$ cat config.mk
export PLATFORM = ihp-sg13g2
export DESIGN_NAME = mtc_output_serializer
export DESIGN_NICKNAME = d
export VERILOG_FILES = /design/src/rtl/l0mdt_buses_constants.sv /design/src/rtl/mtc_lane_fifo.sv /design/src/rtl/mtc_output_serializer.sv
export SDC_FILE = /design/constraint.sdc
export NUM_CORES = 1
export LEC_CHECK = 0
export BUFFER_PORTS_ARGS = -buffer_cell sg13g2_buf_4
export CORE_MARGIN = 20
export CORE_UTILIZATION = 35
export CTS_BUF_LIST = sg13g2_buf_4 sg13g2_buf_8 sg13g2_buf_16
export DETAILED_ROUTE_END_ITERATION = 16
export MAX_ROUTING_LAYER = Metal4
export PLACE_DENSITY = 0.61
export SLEW_MARGIN = 20
export SYNTH_ARGS = -nofsm -noshare
export SYNTH_HDL_FRONTEND = slang
export SYNTH_HIERARCHICAL = 1
export SYNTH_SLANG_ARGS = --single-unit
$ cat constraint.sdc
create_clock -name clock -period 1.9 [get_ports clock]
set_input_delay 0.095 -clock clock [delete_from_list [all_inputs] [get_ports clock]]
set_output_delay 0.095 -clock clock [all_outputs]
set_load 0.02 [all_outputs]
$ cat src/rtl/l0mdt_buses_constants.sv
// Shared MTC bus constants and word type for the L0 MDT trigger path.
// Latency: n/a (constants and types only).
// Backpressure: n/a.
package l0mdt_buses_constants;

  // Width of one MTC-to-SL word; the top bit flags a valid word.
  localparam int MTC2SL_LEN = 32;
  localparam int MTC_VALID_BIT = MTC2SL_LEN - 1;

  typedef logic [MTC2SL_LEN-1:0] mtc_word_t;

endpackage

$ cat src/rtl/mtc_lane_fifo.sv
// Per-lane word buffer with show-ahead head, synchronous write/read, async reset.
// Latency: a word written at edge k is visible on dout (empty=0) after edge k.
// Backpressure: writes while full and reads while empty are ignored; caller gates them.
module mtc_lane_fifo
  import l0mdt_buses_constants::*;
#(
  parameter int WIDTH = MTC2SL_LEN,
  parameter int DEPTH = 8,
  localparam int AW = $clog2(DEPTH)
) (
  input  logic             clock,
  input  logic             rst,
  input  logic             wr_en,
  input  logic [WIDTH-1:0] din,
  output logic             full,
  input  logic             rd_en,
  output logic [WIDTH-1:0] dout,
  output logic             empty,
  output logic [AW:0]      count
);

  logic [WIDTH-1:0] r_mem [DEPTH];
  logic [AW:0]      r_wr_ptr;
  logic [AW:0]      r_rd_ptr;
  logic             w_do_wr;
  logic             w_do_rd;

  // One extra pointer bit tells a wrapped (full) FIFO apart from an empty one.
  assign full    = (r_wr_ptr[AW] != r_rd_ptr[AW]) && (r_wr_ptr[AW-1:0] == r_rd_ptr[AW-1:0]);
  assign empty   = (r_wr_ptr == r_rd_ptr);
  assign count   = r_wr_ptr - r_rd_ptr;
  assign dout    = r_mem[r_rd_ptr[AW-1:0]];
  assign w_do_wr = wr_en && !full;
  assign w_do_rd = rd_en && !empty;

  // Storage array: data only, no reset needed since pointers define validity.
  always_ff @(posedge clock) begin
    if (w_do_wr) begin
      r_mem[r_wr_ptr[AW-1:0]] <= din;
    end
  end

  // Pointer advance on accepted write/read; reset discards all contents.
  always_ff @(posedge clock or posedge rst) begin
    if (rst) begin
      r_wr_ptr <= '0;
      r_rd_ptr <= '0;
    end else begin
      if (w_do_wr) r_wr_ptr <= r_wr_ptr + 1'b1;
      if (w_do_rd) r_rd_ptr <= r_rd_ptr + 1'b1;
    end
  end

endmodule

$ cat src/rtl/mtc_output_serializer.sv
// Buffers n parallel MTC lanes and serialises them round-robin onto one valid/ready stream.
// Latency: 2 cycles minimum from input sample to mtc_o (FIFO write, then output register load).
// Backpressure: output holds while valid & !ready; lane FIFOs absorb, words to a full FIFO are dropped and counted.
module mtc_output_serializer
  import l0mdt_buses_constants::*;
#(
  parameter int MTC2SL_LEN    = l0mdt_buses_constants::MTC2SL_LEN,
  parameter int n_PRIMARY_MTC = 3,
  parameter int FIFO_DEPTH    = 8,
  parameter int DROP_CNT_W    = 8,
  localparam int LANE_W = (n_PRIMARY_MTC > 1) ? $clog2(n_PRIMARY_MTC) : 1
) (
  input  logic                                clock,
  input  logic                                rst,
  input  logic [MTC2SL_LEN*n_PRIMARY_MTC-1:0] mtc,
  output logic [MTC2SL_LEN-1:0]               mtc_o,
  output logic                                mtc_valid_o,
  input  logic                                mtc_ready_i,
  output logic [LANE_W-1:0]                   mtc_lane_o,
  output logic [n_PRIMARY_MTC-1:0]            overflow_o,
  output logic [DROP_CNT_W*n_PRIMARY_MTC-1:0] drop_cnt_o
);

  localparam int VLD   = MTC2SL_LEN - 1;
  localparam int CNT_W = $clog2(FIFO_DEPTH) + 1;
  localparam logic [MTC2SL_LEN-1:0] VLD_MASK = MTC2SL_LEN'(1) << VLD;

  logic [MTC2SL_LEN-1:0] w_lane_dat  [n_PRIMARY_MTC];
  logic [MTC2SL_LEN-1:0] w_fifo_dout [n_PRIMARY_MTC];
  logic [CNT_W-1:0]      w_fifo_cnt  [n_PRIMARY_MTC];
  logic [n_PRIMARY_MTC-1:0] w_in_vld;
  logic [n_PRIMARY_MTC-1:0] w_wr_en;
  logic [n_PRIMARY_MTC-1:0] w_rd_en;
  logic [n_PRIMARY_MTC-1:0] w_drop;
  logic [n_PRIMARY_MTC-1:0] w_fifo_full;
  logic [n_PRIMARY_MTC-1:0] w_fifo_empty;

  logic                  w_load;
  logic                  w_gnt_vld;
  logic [LANE_W-1:0]     w_gnt_idx;
  logic [LANE_W-1:0]     w_rr_nxt;
  int                    w_scan_idx;

  logic [LANE_W-1:0]     r_rr_ptr;
  logic                  r_vld;
  logic [MTC2SL_LEN-1:0] r_dat;
  logic [LANE_W-1:0]     r_lane;
  logic [n_PRIMARY_MTC-1:0] r_ovf;
  logic [DROP_CNT_W-1:0] r_drop_cnt [n_PRIMARY_MTC];

  // Output register may take a new word when empty or when the current one is accepted.
  assign w_load = !r_vld || mtc_ready_i;

  for (genvar g = 0; g < n_PRIMARY_MTC; g++) begin : g_lane
    assign w_lane_dat[g] = mtc[g*MTC2SL_LEN +: MTC2SL_LEN];
    assign w_in_vld[g]   = w_lane_dat[g][VLD];
    // Fullness is the pre-edge state, so a same-edge pop does not make room.
    assign w_wr_en[g]    = w_in_vld[g] && !w_fifo_full[g];
    assign w_drop[g]     = w_in_vld[g] && w_fifo_full[g];
    assign w_rd_en[g]    = w_load && w_gnt_vld && (w_gnt_idx == LANE_W'(g));
    assign drop_cnt_o[g*DROP_CNT_W +: DROP_CNT_W] = r_drop_cnt[g];

    mtc_lane_fifo #(
      .WIDTH (MTC2SL_LEN),
      .DEPTH (FIFO_DEPTH)
    ) u_fifo (
      .clock (clock),
      .rst   (rst),
      .wr_en (w_wr_en[g]),
      .din   (w_lane_dat[g]),
      .full  (w_fifo_full[g]),
      .rd_en (w_rd_en[g]),
      .dout  (w_fifo_dout[g]),
      .empty (w_fifo_empty[g]),
      .count (w_fifo_cnt[g])
    );

    // Full flag and occupancy count must always tell the same story.
    a_full_cnt : assert property (@(posedge clock) disable iff (rst)
      w_fifo_full[g] == (w_fifo_cnt[g] == CNT_W'(FIFO_DEPTH)));
  end

  // Cyclic search from rr_ptr; scanning backwards lets the nearest non-empty lane win.
  always_comb begin
    w_gnt_vld  = 1'b0;
    w_gnt_idx  = '0;
    w_scan_idx = 0;
    for (int k = n_PRIMARY_MTC - 1; k >= 0; k--) begin
      w_scan_idx = int'(r_rr_ptr) + k;
      if (w_scan_idx >= n_PRIMARY_MTC) w_scan_idx = w_scan_idx - n_PRIMARY_MTC;
      if (!w_fifo_empty[w_scan_idx]) begin
        w_gnt_vld = 1'b1;
        w_gnt_idx = LANE_W'(w_scan_idx);
      end
    end
  end

  assign w_rr_nxt = (w_gnt_idx == LANE_W'(n_PRIMARY_MTC - 1)) ? '0 : w_gnt_idx + 1'b1;

  // Output register and round-robin pointer; both only move on a load-enabled edge.
  always_ff @(posedge clock or posedge rst) begin
    if (rst) begin
      r_vld    <= 1'b0;
      r_dat    <= '0;
      r_lane   <= '0;
      r_rr_ptr <= '0;
    end else if (w_load) begin
      if (w_gnt_vld) begin
        r_vld    <= 1'b1;
        r_dat    <= w_fifo_dout[w_gnt_idx] | VLD_MASK;
        r_lane   <= w_gnt_idx;
        r_rr_ptr <= w_rr_nxt;
      end else begin
        r_vld <= 1'b0;
      end
    end
  end

  // Sticky overflow flags and saturating per-lane drop counters.
  always_ff @(posedge clock or posedge rst) begin
    if (rst) begin
      r_ovf <= '0;
      for (int i = 0; i < n_PRIMARY_MTC; i++) r_drop_cnt[i] <= '0;
    end else begin
      for (int i = 0; i < n_PRIMARY_MTC; i++) begin
        if (w_drop[i]) begin
          r_ovf[i] <= 1'b1;
          if (r_drop_cnt[i] != '1) r_drop_cnt[i] <= r_drop_cnt[i] + 1'b1;
        end
      end
    end
  end

  assign mtc_o       = r_dat;
  assign mtc_valid_o = r_vld;
  assign mtc_lane_o  = r_lane;
  assign overflow_o  = r_ovf;

endmodule
==> results of run 1 <==
-- stage by stage --
step           instances  hold slack [ns]  worst slack [ns]  TNS (ns)  total power (uW)
6_report            3789           0.1612           0.08297         0             77290
2_1_floorplan       3346           0.2141           0.05797         0             55430
3_3_place_gp        3522           0.2766          -0.06797   -0.8720             61890
4_1_cts             3759          0.09487          0.003498         0             77650
3_5_place_dp        3524           0.2799           -0.2832    -2.795             62160
5_1_grt             3789          0.02475          -0.02380   -0.1416             80720
-- per-layer routing --
| metal | up-vias | global-route usage [%] | share of wire [%] |
|---|---|---|---|
| Metal5 | - | - | 0 |
| Metal4 | 0 | 0 | 0.93 |
| Metal3 | 175 | 12.12 | 45 |
| Metal2 | 10216 | 17.29 | 54 |
| Metal1 | 12023 | - | - |
-- worst min-delay path by stage --
stage | start | to | slack, ns | depth (start not counted)
6_report | rst | mtc_lane_o[0] | 0.16 | 2
5_1_grt | rst | mtc_lane_o[0] | 0.02 | 2
4_1_cts | rst | mtc_lane_o[0] | 0.09 | 2
3_5_place_dp | overflow_o[1] | overflow_o[1] | 0.28 | 1
3_3_place_gp | overflow_o[2] | overflow_o[2] | 0.28 | 1
2_1_floorplan | mtc[31] | drop_cnt_o[0] | 0.21 | 2
-- flip-flops by register name, indices dropped and copies added (netlist names) --
register and cells:
drop_cnt_o 24, g_lane.u_fifo/r_mem 744, g_lane.u_fifo/r_rd_ptr 12, g_lane.u_fifo/r_wr_ptr 12, mtc_lane_o 2, mtc_o 32
mtc_valid_o 1, overflow_o 3, r_rr_ptr 1
-- final cells by class --
| cell class | instances | area (sq um) |
|---|---|---|
| Antenna cell | 2 | 10.89 |
| Clock buffer | 129 | 5851 |
| Timing Repair Buffer | 601 | 7501 |
| Fill cell | 11282 | 113800 |
| Inverter | 21 | 114.3 |
| Sequential cell | 831 | 40720 |
| Tie cell | 744 | 5400 |
| Multi-Input combinational cell | 1460 | 27000 |
| Clock inverter | 1 | 5.443 |
-- cells in the final DEF (no fill, tap or decap), types with 49 or more instances in the layout --
cell type      count
buf_2             84
buf_4            207
mux4_1           186
dlygate4sd3_1     97
tiehi            744
a221oi_1          62
dfrbpq_1         827
mux2_1           848
nand2b_1          49
o21ai_1           50
buf_1            176
nor2_1            83
buf_16           129
-- power by group through the flow --
stage / logic, uW / registers [uW] / clock network, uW
floorplan: 17700 / 37800 / 0
global placement: 23000 / 38900 / 0
detailed placement: 23200 / 39000 / 0
CTS: 23600 / 38800 / 15300
global route: 25400 / 39400 / 15900
finish: 23500 / 38700 / 15100
-- worst max-delay path: cells and delay by family (launching register included) --
family          cells  cell delay, ns
xor+xnor            1            0.12
flops               1            0.19
buf+inv             5            0.59
compound gates      2            0.17
simple gates        5            0.66
-- repair_timing --
action                                 in CTS  in global routing
pin swaps                                   5                 20
endpoints found under the hold margin     754                  0
cloned                                      0                  0
hold buffers                               97                  0
setup endpoints to repair                  21                228
setup buffers                               8                 29
gates resized for setup                    10                 58
==> impl_metrics.yaml, run 1 <==
run_status:
  outcome: "complete, but fails checks"
  failed_checks: "max-fanout violations"
setup_path:
  r2r_setup_slack_ns: 0.08
  crit_path_frequent_cell: "buf_2"
  crit_fanout: 5
  worstSetupEndpointType: "register"
  crit_required_ns: 2.15
  critical_path_class: "reg2reg"
  crit_path_top_delay_cell: "nor4_2"
  rr_worst_depth: 13
  startpoint: "g_lane[2].u_fifo/r_rd_ptr[1]"
  path_cells: "xor2_1 > buf_2 > nor4_2 > buf_4 > buf_2 > buf_2 > nand2b_1 > a21oi_1 > nor4_2 > buf_2 > nand3_1 > or2_1 > o21ai_1"
  critPathArrivalTime_ns: 2.06
  worst_setup_path_start_kind: "register"
  critPathMaxStageDelay_ns: 0.20
  r2r-start: "g_lane[2].u_fifo/r_rd_ptr[1]"
  rr_endpoint: "g_lane[1].u_fifo/r_rd_ptr[3]"
  cp-endpoint: "g_lane[1].u_fifo/r_rd_ptr[3]"
timing:
  finClkSkew_ns: 0.03648
  slew_headroom_pct: 82.96
  worstMarginPinSlew_ns: 0.4272
  maxSlewViolCount: 0
  hold_viol: 0
  max_freq_ghz: 0.5503
  final-setup-viol-count: 0
  drv_fanout: 1
  finalCriticalPeriod_ns: 1.817
  finalCritPeriodShare_pct: 95.63
placement:
  port_buffers: 160
  hpwl_um: 102700
  place_congestion: 0.5837
  dpl_cell_area_sq_um: 78530
pwr:
  pwr-share-clk_pct: 19.5
  p_comb_share_pct: 30.4
  p_per_area_nw_per_um2: 892.5
  p_sw_uw: 17930
  intPower_uw: 59360
  power.leakage_uw: 7.786
  p_seq_share_pct: 50.1
  irDropWorstVdd_uv: 15860
  swShare_pct: 23.19
clocking:
  tritoncts: "built"
  cts_root_buf: "buf_16"
  numCtsBuffers: 121
  insertion_delay_ns: 0.38
  clk_pin_slew_ns: 0.03
  htree_levels: 4
  clkSinkCount: 831
  clock_path_buffers: 3
synthesis:
  postSynthAreaPerCell_sq_um: 27.15
  syn_inst: 2605
  synth_area_sq_um: 70720
  ys_warn_count: 6
floorplanning:
  coreArea_sq_um: 200400
  die_w_um: 489.5
  die-area_sq_um: 239600
  initial_core_util_pct: 35.29
  fp-row-count: 118
  pin_count: 161
  n_tap_cell: 0
  die-height_um: 489.5
route:
  dr_wl_metal4_um: 1265
  metal2_length_um: 72820
  vias_per_cell: 5.916
  routed_wl_um: 135900
  drtIter0Drc: 837
  route.detailed.drc: 0
  ant_nets: 0
  dr_wl_metal3_um: 61810
  wl_per_cell_um: 35.86
  vias: 22414
  first_pass_iters: 5
cells_and_area:
  final_nets: 3879
  area_delta_synth_final_pct: 22.45
  drive_above_1_share_pct: 13.02
  finish.utilization_pct: 43.21
  fin_area_sq_um: 86600
flow_run:
  maxCapViolCount: 0
global_routing:
  grtUsageTotal_pct: 9.971
  antenna_found_initial: 4
  grt_overflow: 0
  grt_max_degree: 17
  grt_pass1_wl_um: 197600
  first_global_vias: 24806
worst_hold_path:
  hold_class: "in2async"
No activity file was read; power rests on OpenSTA's default activity.
==> inputs of run 2 (changes only) <==
--- a/config.mk
+++ b/config.mk
@@ -6,12 +6,14 @@
 export NUM_CORES = 1
 export LEC_CHECK = 0
 export BUFFER_PORTS_ARGS = -buffer_cell sg13g2_buf_4
+export CELL_PAD_IN_SITES_DETAIL_PLACEMENT = 0
+export CELL_PAD_IN_SITES_GLOBAL_PLACEMENT = 2
 export CORE_MARGIN = 20
 export CORE_UTILIZATION = 35
 export CTS_BUF_LIST = sg13g2_buf_4 sg13g2_buf_8 sg13g2_buf_16
 export DETAILED_ROUTE_END_ITERATION = 16
 export MAX_ROUTING_LAYER = Metal4
-export PLACE_DENSITY = 0.61
+export PLACE_DENSITY = 0.74
 export SLEW_MARGIN = 20
 export SYNTH_ARGS = -nofsm -noshare
 export SYNTH_HDL_FRONTEND = slang
==> run 2 against run 1 <==
The flow still finishes with violations (max-fanout violations); register-to-register slack got worse by 0.02 ns; sequential power barely moved; clock power hardly changed; count of clock-buffer cells in the layout stayed put; cell area is essentially flat; clock skew decreased by 0.020 ns; first-iteration DRC count up 8.5%; critical path depth is 6 lower; highest routed layer unchanged; die area unchanged; worst hold slack improved by 0.12 ns; routed wire length rose by 2.8%; maximum frequency decreased by 1.3%.
==> impl_metrics.yaml, run 2 (same netlist as run 1, synthesis figures left out) <==
clocking:
  htree_levels: 4
  clkSinkCount: 831
  numCtsBuffers: 121
  cts_root_buf: "buf_16"
  tritoncts: "built"
  clock_path_buffers: 3
  clk_pin_slew_ns: 0.03
  insertion_delay_ns: 0.37
setup_path:
  crit_family: "buffers and inverters"
  worst_setup_path_start_kind: "register"
  crit_required_ns: 2.15
  crit_fanout: 8
  cp.depth: 7
  path_buf_inv: 3
  critical_path_class: "reg2reg"
  rr_worst_depth: 7
  r2r-start: "g_lane[1].u_fifo/r_rd_ptr[1]"
  cp-endpoint: "g_lane[1].u_fifo/r_mem[3][15]"
  rr_endpoint: "g_lane[1].u_fifo/r_mem[3][15]"
  crit_path_frequent_cell: "buf_1"
  worstSetupEndpointType: "register"
  critPathArrivalTime_ns: 2.09
  crit_path_top_delay_cell: "buf_1"
  startpoint: "g_lane[1].u_fifo/r_rd_ptr[1]"
  path_cells: "xor2_1 > nor4_2 > buf_1 > buf_1 > or3_1 > buf_1 > mux2_1"
  critPathMaxStageDelay_ns: 0.30
  r2r_setup_slack_ns: 0.06
global_routing:
  first_global_vias: 25372
  grt_max_degree: 17
  grt_pass1_wl_um: 203800
  grtUsageTotal_pct: 10.33
  antenna_found_initial: 5
  grt_overflow: 0
cells_and_area:
  final_nets: 3891
  largest_register_ffs: 744
  ff_latch_area_sq_um: 40710
  final_common_cell: "mux2_1"
  area_delta_synth_final_pct: 22.33
  final_cell_mix: "848 x mux2_1, 831 x dfrbpq_1, 744 x tiehi, 199 x buf_1, 186 x mux4_1"
  multi_input_comb_area_sq_um: 26980
  fin_area_sq_um: 86520
  drive_above_1_share_pct: 12.35
  nFillCells: 11327
floorplanning:
  n_tap_cell: 0
  coreArea_sq_um: 200400
  die_w_um: 489.5
  pin_count: 161
  fp-row-count: 118
  initial_core_util_pct: 35.29
  die-area_sq_um: 239600
  die-height_um: 489.5
route:
  vias: 22413
  dr_wl_metal3_um: 64880
  route.detailed.drc: 0
  routed_wl_um: 139600
  drtIter0Drc: 908
  dr_wl_metal4_um: 1477
  wl_per_cell_um: 36.72
  ant_nets: 0
  dr.max_layer_used: "Metal4"
  first_pass_iters: 4
  metal2_length_um: 73270
  vias_per_cell: 5.894
worst_hold_path:
  hold_class: "reg2reg"
timing:
  finalCriticalPeriod_ns: 1.840
  final-setup-viol-count: 0
  drv_fanout: 1
  finClkSkew_ns: 0.01674
  rsz0062_at_grt: "yes"
  finalCritPeriodShare_pct: 96.85
  hold_viol: 0
  slew_headroom_pct: 82.18
  max_freq_ghz: 0.5435
  worstMarginPinSlew_ns: 0.4467
  holdWs_ns: 0.2861
  maxSlewViolCount: 0
pwr:
  p_per_area_nw_per_um2: 892.0
  intPower_uw: 59250
  swShare_pct: 23.22
  irDropWorstVdd_uv: 13330
  p_seq_share_pct: 50.1
  p_sw_uw: 17920
  power.leakage_uw: 7.785
  pwr-share-clk_pct: 19.6
  p_comb_share_pct: 30.2
placement:
  hpwl_um: 105200
  dpl_cell_area_sq_um: 78790
  port_buffers: 160
  place_congestion: 0.5899
run_status:
  outcome: "complete, but fails checks"
  failed_checks: "max-fanout violations"
flow_run:
  maxCapViolCount: 0
## run 2: changes by cell type in the layout (fill, tap and decap cells not counted), sizes merged
cell and delta:
dlygate4sd3 +1, antennanp +2, buf +11
## run 2: what timing repair did
action,CTS,global route
hold endpoints to repair,755,0
endpoints found under the setup margin,6,168
gates resized for setup,3,13
hold buffers,98,0
setup buffers,0,16
pin swaps,0,5
## run 2: how the worst min path moves through the flow
| stage | start | to | slack [ns] | cells past startpoint |
|---|---|---|---|---|
| after floorplan | mtc[31] | drop_cnt_o[0] | 0.21 | 2 |
| after global placement | overflow_o[2] | overflow_o[2] | 0.28 | 1 |
| after detailed placement | overflow_o[2] | overflow_o[2] | 0.28 | 1 |
| after CTS | mtc[35] | g_lane[1].u_fifo/r_mem[1][3] | 0.20 | 3 |
| after global routing | mtc[39] | g_lane[1].u_fifo/r_mem[1][7] | 0.21 | 3 |
| final | drop_cnt_o[10] | drop_cnt_o[10] | 0.29 | 1 |
## run 2: layout make-up
| cell class | instances | share of cell area (%) |
|---|---|---|
| Inverter | 21 | 0.1321 |
| Multi-Input combinational cell | 1460 | 31.19 |
| Antenna cell | 4 | 0.02517 |
| Timing Repair Buffer | 613 | 8.592 |
| Clock inverter | 1 | 0.006291 |
| Clock buffer | 129 | 6.763 |
| Sequential cell | 831 | 47.05 |
| Tie cell | 744 | 6.241 |
## run 2: stage by stage
step,instances,TNS [ns],power (uW),util (%),setup slack (ns)
final,3803,0,77180,43.17,0.05991
after global routing,3802,-0.9351,80780,43.17,-0.09162
after CTS,3783,0,77870,43.05,0.009699
after detailed placement,3555,-0.2562,62420,39.32,-0.03614
after global placement,3555,-0.3222,62270,39.32,-0.04250
after floorplan,3346,0,55430,-,0.05797
## run 2: power groups by stage
stage / Sequential, uW / Combinational [uW] / Clock (uW)
floorplan: 37800 / 17700 / 0
global placement: 38900 / 23300 / 0
detailed placement: 39000 / 23400 / 0
CTS: 38800 / 23700 / 15300
global route: 39400 / 25400 / 16000
finish: 38700 / 23300 / 15100
## run 2: routing by layer
layer   GRT usage (%)  up-vias
Metal1              -    12029
Metal5              -        -
Metal3          12.80      129
Metal4        0.08993        0
Metal2          17.51    10255
==> inputs of run 3 (changes only) <==
--- a/config.mk
+++ b/config.mk
@@ -5,9 +5,11 @@
 export SDC_FILE = /design/constraint.sdc
 export NUM_CORES = 1
 export LEC_CHECK = 0
+export ABC_CLOCK_PERIOD_IN_PS = 1900
 export BUFFER_PORTS_ARGS = -buffer_cell sg13g2_buf_4
 export CELL_PAD_IN_SITES_DETAIL_PLACEMENT = 0
 export CELL_PAD_IN_SITES_GLOBAL_PLACEMENT = 2
+export CORE_ASPECT_RATIO = 2
 export CORE_MARGIN = 20
 export CORE_UTILIZATION = 35
 export CTS_BUF_LIST = sg13g2_buf_4 sg13g2_buf_8 sg13g2_buf_16
==> run 3 against run 2 <==
Utilization up 0.15 points; critical path depth unchanged; the flow still finishes with violations (max-fanout violations); sequential share of layout area down 0.13 points; largest cell class unchanged; critical endpoint is now mtc_o[0]; critical path type unchanged; first-iteration DRC count up 2.0%; highest routed layer unchanged.
==> impl_metrics.yaml, run 3 (same netlist as run 1, synthesis figures left out) <==
clocking:
  cts_root_buf: "buf_16"
  tritoncts: "built"
  clock_path_buffers: 3
  clkSinkCount: 831
  numCtsBuffers: 121
  clk_pin_slew_ns: 0.03
  htree_levels: 4
  insertion_delay_ns: 0.37
route:
  drtIter0Drc: 926
  wl_per_cell_um: 38.37
  metal2_length_um: 86130
  dr_wl_metal4_um: 2050
  route.detailed.drc: 0
  ant_nets: 0
  routed_wl_um: 145900
  dr_wl_metal3_um: 57710
  first_pass_iters: 5
  vias_per_cell: 5.972
  vias: 22706
pwr:
  p_per_area_nw_per_um2: 898.1
  power.leakage_uw: 7.757
  power_uw: 77920
  irDropWorstVdd_uv: 12420
cells_and_area:
  finish.utilization_pct: 43.32
  drive_above_1_share_pct: 13.36
  largest_register_ffs: 744
  final_cell_mix: "847 x mux2_1, 830 x dfrbpq_1, 744 x tiehi, 203 x buf_4, 186 x mux4_1"
  final_common_cell: "mux2_1"
  final_nets: 3893
  nFillCells: 11338
  area_delta_synth_final_pct: 22.68
  final_cells: 3802
floorplanning:
  die-area_sq_um: 241800
  n_tap_cell: 0
  pin_count: 161
  die-height_um: 675.7
  die_w_um: 357.9
  fp-row-count: 167
  initial_core_util_pct: 35.31
  coreArea_sq_um: 200300
placement:
  hpwl_um: 112600
  place_ws_ns: -0.07607
  port_buffers: 160
  dpl.cell_count: 3565
  place_congestion: 0.5914
global_routing:
  antenna_found_initial: 10
  grtUsageTotal_pct: 10.79
  grt_pass1_wl_um: 210200
  grt_max_degree: 17
  grt_overflow: 0
  first_global_vias: 25237
timing:
  final-setup-viol-count: 0
  finalCritPeriodShare_pct: 92.78
  drv_fanout: 1
  worst_slack_ns: 0.1372
  maxSlewViolCount: 0
  slew_headroom_pct: 82.81
  finClkSkew_ns: 0.02195
  hold_viol: 0
  max_freq_ghz: 0.5673
  finalCriticalPeriod_ns: 1.763
  setup_tns_ns: 0
  worstMarginPinSlew_ns: 0.4311
worst_hold_path:
  hold_class: "in2async"
setup_path:
  critPathMaxStageDelay_ns: 0.33
  crit_required_ns: 2.12
  crit_path_frequent_cell: "buf_1"
  path_buf_inv: 3
  path_cells: "buf_1 > buf_1 > buf_1 > mux4_1 > mux2_1 > o21ai_1 > a221oi_1"
  crit_family: "buffers and inverters"
  critPathArrivalTime_ns: 1.99
  crit_fanout: 6
  worstSetupEndpointType: "register"
  critical_path_class: "reg2reg"
  worst_setup_path_start_kind: "register"
  crit_path_top_delay_cell: "buf_1"
run_status:
  outcome: "complete, but fails checks"
  failed_checks: "max-fanout violations"
flow_run:
  maxCapViolCount: 0
-- run 3: cell types whose count changed in the layout (fill, tap and decap cells not counted), sizes merged --
cell / change
buf: +3
dlygate4sd3: -1
antennanp: -3
-- run 3: final timing paths --
kind | endpoint | start | cells after the start | slack [ns]
max in group asynchronous | drop_cnt_o[6] | rst | 4 | 1.23
hold reg to reg | overflow_o[2] | overflow_o[2] | 1 | 0.28
setup reg to reg | mtc_o[0] | g_lane[1].u_fifo/r_rd_ptr[0] | 7 | 0.14
setup / recovery | mtc_o[0] | g_lane[1].u_fifo/r_rd_ptr[0] | 7 | 0.14
hold / removal | g_lane[0].u_fifo/r_wr_ptr[3] | rst | 2 | 0.18
min in group clock | overflow_o[2] | overflow_o[2] | 1 | 0.28
-- run 3: where the power goes --
group,switching [uW],internal (uW)
Sequential,3170,35500
Combinational,9900,14100
Clock,5330,9850
-- run 3: per-stage QoR --
stage / cell area (sq um) / hold slack [ns]
after CTS: 86580 / 0.05351
after floorplan: 76100 / 0.2141
after global routing: 86760 / 0.05682
final: 86760 / 0.1843
after global placement: 79090 / 0.2764
after detailed placement: 79090 / 0.2790
-- run 3: timing repair --
| action | in CTS | in global routing |
|---|---|---|
| hold buffers | 97 | 0 |
| cloned | 0 | 0 |
| setup buffers | 2 | 7 |
| pin swaps | 1 | 9 |
| resized for setup | 5 | 29 |
| setup endpoints to repair | 36 | 166 |
| hold endpoints to repair | 760 | 0 |
-- run 3: final cells by class --
class	instances	area [sq um]	share of cell area (%)
Tie cell	744	5400	6.223
Inverter	21	114.3	0.1317
Sequential cell	831	40710	46.92
Antenna cell	1	5.443	0.006274
Multi-Input combinational cell	1460	27000	31.12
Clock inverter	1	5.443	0.006274
Timing Repair Buffer	615	7675	8.846
Clock buffer	129	5851	6.744
-- run 3: layer usage --
layer	share of wire, %	GRT usage [%]	vias to the layer above
Metal5	0	-	-
Metal2	59	21.01	10424
Metal4	1.4	0.04170	0
Metal1	-	-	12070
Metal3	40	11.21	212
-- run 3: worst reg2reg max path, stage by stage (launching register included) --
cell      delay [ns]
dfrbpq_1        0.20
buf_1           0.16
buf_1           0.27
buf_1           0.33
mux4_1          0.31
mux2_1          0.19
o21ai_1         0.07
a221oi_1        0.09
